--- config.mk ---
export PLATFORM = asap7
export DESIGN_NAME = traffic_phase_seq
export DESIGN_NICKNAME = d
export VERILOG_FILES = /design/src/rtl/traffic_phase_seq.sv
export SDC_FILE = /design/constraint.sdc
export NUM_CORES = 1
export LEC_CHECK = 0
export ABC_AREA = 1
export BUFFER_PORTS_ARGS = -buffer_cell BUFx2_ASAP7_75t_R
export CAP_MARGIN = 20
export CELL_PAD_IN_SITES_DETAIL_PLACEMENT = 0
export CELL_PAD_IN_SITES_GLOBAL_PLACEMENT = 1
export CORE_UTILIZATION = 44
export CORNER = BC
export CTS_CLUSTER_DIAMETER = 8
export DETAILED_ROUTE_END_ITERATION = 6
export GPL_TIMING_DRIVEN = 0
export HOLD_SLACK_MARGIN = 6.0
export PLACE_DENSITY = 0.87
export SLEW_MARGIN = 10
export SYNTH_ARGS = -nofsm -noshare
export SYNTH_HDL_FRONTEND = slang
export SYNTH_SLANG_ARGS = --single-unit
--- constraint.sdc ---
# times in ps, capacitances in fF
create_clock -name clk -period 180 [get_ports clk]
set_input_delay 54 -clock clk [delete_from_list [all_inputs] [get_ports clk]]
set_output_delay 54 -clock clk [all_outputs]
set_load 0.5 [all_outputs]
--- src/rtl/traffic_phase_seq.sv ---
// rtl/traffic_phase_seq.sv - eight-phase traffic sequencer with tick-based green/yellow dwell.
// Optional emergency hold compiled in with TRAFFIC_SEQ_EMERG_EN.
module traffic_phase_seq #(
  parameter int GREEN_TICKS  = 20,
  parameter int YELLOW_TICKS = 4
) (
  input  logic       clk,
  input  logic       rst_n,
  input  logic       en,
  input  logic       tick,
  input  logic       emerg,
  input  logic [2:0] emerg_phase,
  output logic       i,
  output logic       s0,
  output logic       s1,
  output logic       s2,
  output logic       phase_step
);

  typedef enum logic [1:0] {
    ST_IDLE = 2'd0,
    ST_RUN  = 2'd1,
    ST_HOLD = 2'd2
  } state_e;

  localparam logic [7:0] GREEN_RELOAD  = 8'(GREEN_TICKS - 1);
  localparam logic [7:0] YELLOW_RELOAD = 8'(YELLOW_TICKS - 1);

  state_e     state_q, state_d;
  logic [2:0] ph_q, ph_d;
  logic [7:0] cnt_q, cnt_d;
  logic [2:0] saved_q, saved_d;
  logic       i_q, i_d;
  logic [2:0] s_q, s_d;
  logic       step_q, step_d;
  logic [2:0] ph_inc;
  logic       emerg_req;
  logic [2:0] emerg_ph;

`ifdef TRAFFIC_SEQ_EMERG_EN
  assign emerg_req = emerg;
  assign emerg_ph  = emerg_phase;
`else
  assign emerg_req = 1'b0;
  assign emerg_ph  = 3'b000;
  wire unused_emerg = &{1'b0, emerg, emerg_phase};
`endif

  assign ph_inc = ph_q + 3'd1;

  // Even phases are green, odd phases are yellow.
  function automatic logic [7:0] reload_for(input logic [2:0] p);
    return p[0] ? YELLOW_RELOAD : GREEN_RELOAD;
  endfunction

  always_comb begin
    state_d = state_q;
    ph_d    = ph_q;
    cnt_d   = cnt_q;
    saved_d = saved_q;
    i_d     = 1'b0;
    s_d     = 3'b000;
    step_d  = 1'b0;

    case (state_q)
      ST_IDLE: begin
        if (en) begin
          state_d = ST_RUN;
          ph_d    = 3'd0;
          cnt_d   = GREEN_RELOAD;
        end
      end
      ST_RUN: begin
        if (!en) begin
          state_d = ST_IDLE;
          ph_d    = 3'd0;
          cnt_d   = 8'd0;
        end else if (emerg_req) begin
          state_d = ST_HOLD;
          saved_d = ph_q;
        end else if (tick) begin
          if (cnt_q != 8'd0) begin
            cnt_d = cnt_q - 8'd1;
          end else begin
            ph_d   = ph_inc;
            cnt_d  = reload_for(ph_inc);
            step_d = 1'b1;
          end
        end
      end
      ST_HOLD: begin
        if (!en) begin
          state_d = ST_IDLE;
          ph_d    = 3'd0;
          cnt_d   = 8'd0;
        end else if (!emerg_req) begin
          // Resume the interrupted phase with a fresh full dwell.
          state_d = ST_RUN;
          ph_d    = saved_q;
          cnt_d   = reload_for(saved_q);
        end
      end
      default: begin
        state_d = ST_IDLE;
        ph_d    = 3'd0;
        cnt_d   = 8'd0;
      end
    endcase

    // Outputs are registered, so they are decoded from the next state.
    case (state_d)
      ST_RUN: begin
        i_d = 1'b1;
        s_d = ph_d;
      end
      ST_HOLD: begin
        i_d = 1'b1;
        s_d = emerg_ph;
      end
      default: begin
        i_d = 1'b0;
        s_d = 3'b000;
      end
    endcase
  end

  always_ff @(posedge clk) begin
    if (!rst_n) begin
      state_q <= ST_IDLE;
      ph_q    <= 3'd0;
      cnt_q   <= 8'd0;
      saved_q <= 3'd0;
      i_q     <= 1'b0;
      s_q     <= 3'b000;
      step_q  <= 1'b0;
    end else begin
      state_q <= state_d;
      ph_q    <= ph_d;
      cnt_q   <= cnt_d;
      saved_q <= saved_d;
      i_q     <= i_d;
      s_q     <= s_d;
      step_q  <= step_d;
    end
  end

  assign i          = i_q;
  assign s0         = s_q[2];
  assign s1         = s_q[1];
  assign s2         = s_q[0];
  assign phase_step = step_q;

endmodule

==> impl_metrics.tcl, run 1 <==
set metrics [dict create \
    status "complete, no violations" \
    htree_num_levels 1 \
    finalNonFillerCells 148 \
    period_minus_slack_ps 173 \
    die-area_um2 53.8 \
    rows 19 \
    crit_path_end_kind "output port" \
    tightest_slew_ps 36.6 \
    worst_slack_ps 6.92 \
    cts_sinks 16 \
    maxCapViolCount 0 \
    clockBufferDepth 2 \
    seq_area_frac_synth_pct 37.2 \
    hold_depth 3 \
    syn_area_per_cell_um2 0.129 \
    required_ps 126 \
    io_buffers 7 \
    dpl.hpwl_um 142 \
    min_delay_worst_endpoint "cnt_q[2]" \
    clk_pin_slew_worst_paths_ps 22 \
    hp-class "primary input to flop" \
    critPathKind "flop to output port" \
    drc 0 \
    rr_endpoint "ph_q[2]" \
    ir_drop_mv 8.05 \
    antenna_left 0 \
    nNetsFinal 119 \
    p_leak_nw 8.33 \
    syn_to_final_growth_pct 17.1 \
    path_cells "INVx5 > BUFx2" \
    critPathMaxStageDelay_ps 56 \
    syn_inst 97 \
    crit_slowest_cell "DFFHQNx2" \
    synth_seq_cells 16 \
    dp_slack_ps -12.7 \
    hold_viol_final 0 \
    wl_m3_um 83 \
    cp_max_fo 6 \
    yosysWarnings 1 \
    drive_above_1_share_pct 30.0 \
    rr_startpoint "cnt_q[0]" \
    io_pins 13 \
    clock_latency_ps 33 \
    cts_buffers 3 \
    relSlewSlack_pct 88.6 \
    powerDensity_mw_per_mm2 19300 \
    track_usage_pct 4.73 \
    min_from "rst_n" \
    skew_ps 2.47 \
    maxClockFrequency_ghz 5.78 \
    wl_m4_um 11 \
    initial_utilization_pct 46.2 \
    cts_root_buf "BUFx2" \
    cts_tree "built" \
    syn_nets 105 \
    cp.buffers_inverters 2 \
    wl_m2_um 70 \
    wirelength_um 174 \
    path_delay_family "flip-flops" \
    r2r_slack_ps 10 \
    fin_setup_tns_ps 0 \
    wl_per_cell_um 1.18 \
    cp.depth 2 \
    grt_max_degree 10 \
    drt_first_pass_iters 3 \
    slew_viol_final 0 \
    drt_iter0_markers 17 \
    die_w_um 7.34 \
    rr_worst_depth 7 \
    grt_pass1_wl_um 310 \
    viasPerCell 5.23 \
    gp_congestion 0.465 \
    die_h_um 7.34 \
    dp.cells 142 \
    synth_cell_types 26 \
    diodes 0 \
    setup-violations-final 0 \
    arrival_ps 119 \
    start_kind "flop" \
    gr-total-overflow 0 \
    grt_pass1_vias 758 \
    core_um2 27.1 \
    vias 774 \
    period_share_pct 96.2 \
    rsz0062_at_grt "no" \
    syn-cell-area_um2 12.5 \
]
[cells in the final DEF, fill, tap and decap left out, drive strengths merged, types with 2 or more instances in the layout]
cell type | netlist | routed
NAND2 | 5 | 5
NOR3 | 2 | 2
NOR2 | 14 | 14
OAI21 | 4 | 4
BUF | 1 | 14
AND2 | 2 | 2
INV | 22 | 22
OA21 | 3 | 3
NAND3 | 4 | 4
AO21 | 6 | 6
DFFHQN | 16 | 16
AO32 | 2 | 2
AND3 | 3 | 3
AOI21 | 7 | 7
[registers in the layout (all words and copies together) (netlist names)]
register and count:
i 1, phase_step 1, ph_q 3, s_q 3
cnt_q 8
[cell families (layout without fill, tap and decap cells)]
group / Yosys count / in the layout / share of synthesized area [%]
xor+xnor: 2 / 2 / 2.56
flops: 16 / 16 / 37.2
buf+inv: 23 / 36 / 8.84
compound gates: 23 / 23 / 20.0
simple gates: 33 / 33 / 31.4
[how the worst max path moves through the flow]
stage | startpoint | end | slack [ps]
after CTS | i | i | 3
after floorplan | tick | cnt_q[2] | 13
after global routing | cnt_q[0] | ph_q[2] | 1
after global placement | en | cnt_q[2] | -12
after detailed placement | en | cnt_q[2] | -13
final | i | i | 7
[per-layer routing]
layer	vias to the layer above	part of all wire (%)	global-route usage (%)
M2	403	40	9.82
M7	-	0	0
M1	334	-	-
M4	12	6.3	2.09
M3	25	48	9.12
M6	0	0	0
M5	0	4.6	2.22
[worst min-delay path: cells and delay by family]
kind | cells | cell delay [ps]
compound gates | 1 | 10
buf+inv | 1 | 16
simple gates | 1 | 7
[synthesized netlist by cell type, drive strengths merged]
cell type  number  area share (%)
OAI21           4             3.7
NAND3           4             5.1
NOR3            2             3.6
OA21            3             2.4
AO221           1             1.2
XOR2            1             1.3
AO32            2             1.9
INV            22             8.3
BUF             1            0.58
XNOR2           1             1.3
DFFHQN         16              37
OR2             1            0.70
AOI21           7             6.5
NOR2           14              11
AO21            6             4.3
OR4             1            0.81
AND2            2             2.3
AND3            3             2.1
OR3             1            0.70
NAND2           5             4.9
[per-stage QoR]
step | total power, mW | instance area [um^2] | hold slack (ps) | utilization (%)
5_1_grt | 0.292 | 14.7 | 41.9 | 54.1
3_5_place_dp | 0.207 | 14.2 | 45.9 | 52.1
3_3_place_gp | 0.206 | 14.2 | 45.3 | 52.1
4_1_cts | 0.284 | 14.5 | 40.1 | 53.4
2_1_floorplan | 0.200 | 12.5 | 44.5 | -
6_report | 0.284 | 14.7 | 40.7 | 54.1
[timing repair]
action	4_1_cts	5_1_grt
setup endpoints to repair	0	2
resized for setup	0	1
hold buffers	0	0
setup buffers	0	2
[area by class of cell]
| cell class | instances | area, um^2 |
|---|---|---|
| fillers | 154 | 12.5 |
| multi-input cells | 58 | 6.77 |
| flip-flops and latches | 16 | 4.68 |
| well taps | 38 | 1.11 |
| inverters | 22 | 1.04 |
| repair buffers | 9 | 0.685 |
| clock buffers | 4 | 0.335 |
| plain buffers | 1 | 0.0729 |
[report_power, final]
part           switching, mW  total [mW]  leakage (nW)  internal (mW)
clock network         0.0446      0.0805         0.217         0.0359
registers            0.00558       0.144          2.66          0.138
logic                 0.0355      0.0592          5.46         0.0237
Note: power is estimated with default switching activity, not from simulation.
==> run 2, diff against run 1 <==
PLACE_DENSITY = 0.76   (was 0.87)
==> impl_metrics.tcl, run 2 (same netlist as run 1, synthesis figures left out) <==
set metrics [dict create \
    status "complete, no violations" \
    rr_worst_depth 7 \
    grt_pass1_vias 705 \
    die_h_um 7.34 \
    largest_reg_flops 8 \
    layout_common_cells "INVx1, DFFHQNx1, BUFx2, NOR2x1, AOI21x1" \
    period_minus_slack_ps 175 \
    gp_congestion 0.493 \
    multi_input_area_um2 6.77 \
    p_leak_nw 8.48 \
    relSlewSlack_pct 84.9 \
    regArea_um2 4.67 \
    maxCapViolCount 0 \
    hold_depth 2 \
    drt_first_pass_iters 2 \
    hold_viol_final 0 \
    wirelength_um 173 \
    hold-worst-slack_ps 40.7 \
    clockBufferDepth 2 \
    powerDensity_mw_per_mm2 19200 \
    cts_tree "built" \
    io_buffers 7 \
    cp_max_fo 6 \
    drive_above_1_share_pct 30.4 \
    clk_pin_slew_worst_paths_ps 21 \
    critPathKind "flop to output port" \
    ir_drop_mv 7.64 \
    die-area_um2 53.8 \
    clock_latency_ps 32 \
    cts_sinks 16 \
    grt_max_degree 10 \
    rows 19 \
    tightest_slew_ps 48.3 \
    start_kind "flop" \
    hp-class "primary input to flop" \
    drt_iter0_markers 13 \
    min_delay_worst_endpoint "i" \
    min_from "rst_n" \
    arrival_ps 121 \
    setup-violations-final 0 \
    required_ps 126 \
    rr_endpoint "ph_q[2]" \
    wl_per_cell_um 1.15 \
    antenna_left 0 \
    vias 780 \
    track_usage_pct 4.39 \
    initial_utilization_pct 46.2 \
    drc 0 \
    nNetsFinal 121 \
    layout_commonest_cell "INVx1" \
    core_um2 27.1 \
    diodes 0 \
    cts_root_buf "BUFx2" \
    r2r_slack_ps 7 \
    cts_hold_buf 0 \
    die_w_um 7.34 \
    final_util_pct 54.7 \
    period_share_pct 97.4 \
    cts_buffers 3 \
    skew_ps 2.96 \
    fin_setup_tns_ps 0 \
    top_register "cnt_q" \
    gr-total-overflow 0 \
    grt_pass1_wl_um 291 \
    crit_path_end_kind "output port" \
    dpl.hpwl_um 141 \
    fill_cells 153 \
    viasPerCell 5.20 \
    maxClockFrequency_ghz 5.70 \
    biggestRegsByFlops "cnt_q (8), ph_q (3), s_q (3)" \
    htree_num_levels 1 \
    slew_viol_final 0 \
    syn_to_final_growth_pct 18.4 \
    rr_startpoint "cnt_q[0]" \
    io_pins 13 \
]
## run 2: critical path, stage by stage, from the launching register on
cell and delay, ps:
DFFHQNx1 57, INVx5 16, BUFx2 16
## run 2: through the flow
| step | power (mW) | instances | setup WS [ps] | area, um^2 |
|---|---|---|---|---|
| global route | 0.292 | 150 | -0.647 | 14.8 |
| detailed placement | 0.207 | 142 | -12.3 | 14.2 |
| CTS | 0.283 | 146 | 3.60 | 14.5 |
| floorplan | 0.200 | 97 | 13.0 | 12.5 |
| global placement | 0.207 | 142 | -12.1 | 14.2 |
| finish | 0.285 | 150 | 4.60 | 14.8 |
## run 2: where the power goes
part	internal (mW)	switching [mW]	total [mW]
clock network	0.0359	0.0434	0.0793
registers	0.138	0.00532	0.143
logic	0.0253	0.0365	0.0618
total	0.199	0.0852	0.285
## run 2: layout make-up
class,count,area share (%)
Clock buffer,4,2.26
Sequential cell,16,31.4
Tap cell,38,7.47
Inverter,22,6.97
Timing Repair Buffer,11,5.80
Buffer,1,0.491
Multi-Input combinational cell,58,45.6
## run 2: how the worst max path moves through the flow
stage | startpoint | cells past startpoint | slack [ps] | to
3_5_place_dp | en | 7 | -12 | cnt_q[2]
2_1_floorplan | tick | 6 | 13 | cnt_q[2]
3_3_place_gp | en | 7 | -12 | cnt_q[2]
6_report | i | 2 | 5 | i
4_1_cts | i | 2 | 4 | i
5_1_grt | cnt_q[0] | 7 | -0.6 | ph_q[2]
## run 2: timing repair
action                     4_1_cts  5_1_grt
resized for setup                0        0
setup buffers                    0        4
setup endpoints to repair        0        2
## run 2: layer usage
layer / track usage (%) / wire, um / up-vias
M5: 1.65 / 6 / 0
M6: 0 / 0 / 0
M7: 0 / 0 / -
M4: 1.77 / 13 / 8
M1: - / - / 337
M3: 8.27 / 84 / 28
M2: 9.88 / 69 / 407
==> run 3, diff against run 2 <==
RECOVER_POWER = 50   (was unset)
==> impl_metrics.tcl, run 3 (same netlist as run 1, synthesis figures left out) <==
set metrics [dict create \
    cts_buffers 3 \
    initial_utilization_pct 46.2 \
    clk_pin_slew_worst_paths_ps 22 \
    cp_max_fo 6 \
    worst_slack_ps 4.62 \
    maxClockFrequency_ghz 5.70 \
    dp_slack_ps -12.3 \
    rr_startpoint "cnt_q[0]" \
    cts_resized 0 \
    slew_viol_final 0 \
    io_pins 13 \
    die_w_um 7.34 \
    crit_path_end_kind "output port" \
    grt_max_degree 10 \
    period_minus_slack_ps 175 \
    skew_ps 3.02 \
    fin_area_um2 14.8 \
    drc 0 \
    cts_hold_buf 0 \
    vias 780 \
    totalPowerFinal_mw 0.284 \
    cts_sinks 16 \
    viasPerCell 5.20 \
    core_um2 27.1 \
    cts_tree "built" \
    grt_pass1_vias 705 \
    grt_pass1_wl_um 291 \
    relSlewSlack_pct 84.9 \
    diodes 0 \
    wl_per_cell_um 1.16 \
    hp-class "primary input to flop" \
    r2r_slack_ps 7 \
    clockBufferDepth 2 \
    drive_above_1_share_pct 30.4 \
    cts_root_buf "BUFx2" \
    htree_num_levels 1 \
    required_ps 126 \
    hold_depth 3 \
    die-area_um2 53.8 \
    min_delay_worst_endpoint "cnt_q[6]" \
    biggestRegsByFlops "cnt_q (8), ph_q (3), s_q (3)" \
    track_usage_pct 4.39 \
    drt_first_pass_iters 2 \
    die_h_um 7.34 \
    gp_congestion 0.493 \
    largest_reg_flops 8 \
    drt_iter0_markers 13 \
    ir_drop_mv 7.63 \
    start_kind "flop" \
    layout_common_cells "INVx1, DFFHQNx1, BUFx2, NOR2x1, AOI21x1" \
    maxCapViolCount 0 \
    clock_latency_ps 33 \
    powerDensity_mw_per_mm2 19200 \
    arrival_ps 121 \
    layout_commonest_cell "INVx1" \
    syn_to_final_growth_pct 17.9 \
    dpl.hpwl_um 141 \
    antenna_left 0 \
    critPathKind "flop to output port" \
    dpl-instance-area_um2 14.2 \
    rows 19 \
    setup-violations-final 0 \
    status "complete, no violations" \
    io_buffers 7 \
    gr-total-overflow 0 \
    period_share_pct 97.4 \
    wirelength_um 174 \
    rr_endpoint "ph_q[2]" \
    min_from "rst_n" \
    tightest_slew_ps 48.3 \
    nNetsFinal 121 \
    rr_worst_depth 7 \
    fill_cells 153 \
    hold_viol_final 0 \
    top_register "cnt_q" \
    p_leak_nw 8.39 \
]
-- run 3: cell types whose count changed in the layout (fill, tap and decap cells not counted) --
cell / before / now
AND2x4: 2 / 1
AND2x2: 0 / 1
-- run 3: where the power goes --
group / internal (mW) / switching, mW / leakage [nW] / total [mW]
Combinational: 0.0250 / 0.0363 / 5.56 / 0.0613
Clock: 0.0359 / 0.0435 / 0.217 / 0.0795
Sequential: 0.138 / 0.00532 / 2.62 / 0.143
Total: 0.199 / 0.0852 / 8.39 / 0.284
-- run 3: cell type report --
type                            count  area [um^2]  share of cell area, %
Sequential cell                    16         4.67                   31.6
Tap cell                           38         1.11                   7.50
Multi-Input combinational cell     58         6.71                   45.4
Timing Repair Buffer               11        0.860                   5.82
Clock buffer                        4        0.335                   2.27
Buffer                              1       0.0729                  0.493
Inverter                           22         1.04                   7.00
-- run 3: per-layer routing --
layer | up-vias | global-route usage, % | routed length (um) | share of wire [%]
M1 | 337 | - | - | -
M2 | 406 | 9.88 | 68 | 39
M3 | 29 | 8.27 | 85 | 49
M4 | 8 | 1.77 | 13 | 7.5
M5 | 0 | 1.65 | 6 | 3.4
M6 | 0 | 0 | 0 | 0
M7 | - | 0 | 0 | 0
-- run 3: worst max-delay path by stage --
stage               startpoint        to  depth (start not counted)
floorplan                 tick  cnt_q[2]                          6
global placement            en  cnt_q[2]                          7
finish                       i         i                          2
CTS                          i         i                          2
detailed placement          en  cnt_q[2]                          7
global route          cnt_q[0]   ph_q[2]                          7
-- run 3: what timing repair did --
item                                    CTS  global route
endpoints found under the hold margin     0             0
endpoints found under the setup margin    0             2
setup buffers                             0             4
-- run 3: metrics by stage --
stage	hold WS (ps)	utilization [%]	cells	TNS [ps]
after global placement	45.5	52.1	142	-27.2
after detailed placement	46.4	52.1	142	-26.6
after floorplan	44.5	-	97	0
after CTS	40.7	53.4	146	0
final	41.5	54.5	150	0
after global routing	41.8	54.5	150	-0.608
-- run 3: critical path, stage by stage (launching register included) --
cell	delay, ps
DFFHQNx1	57
INVx5	16
BUFx2	16
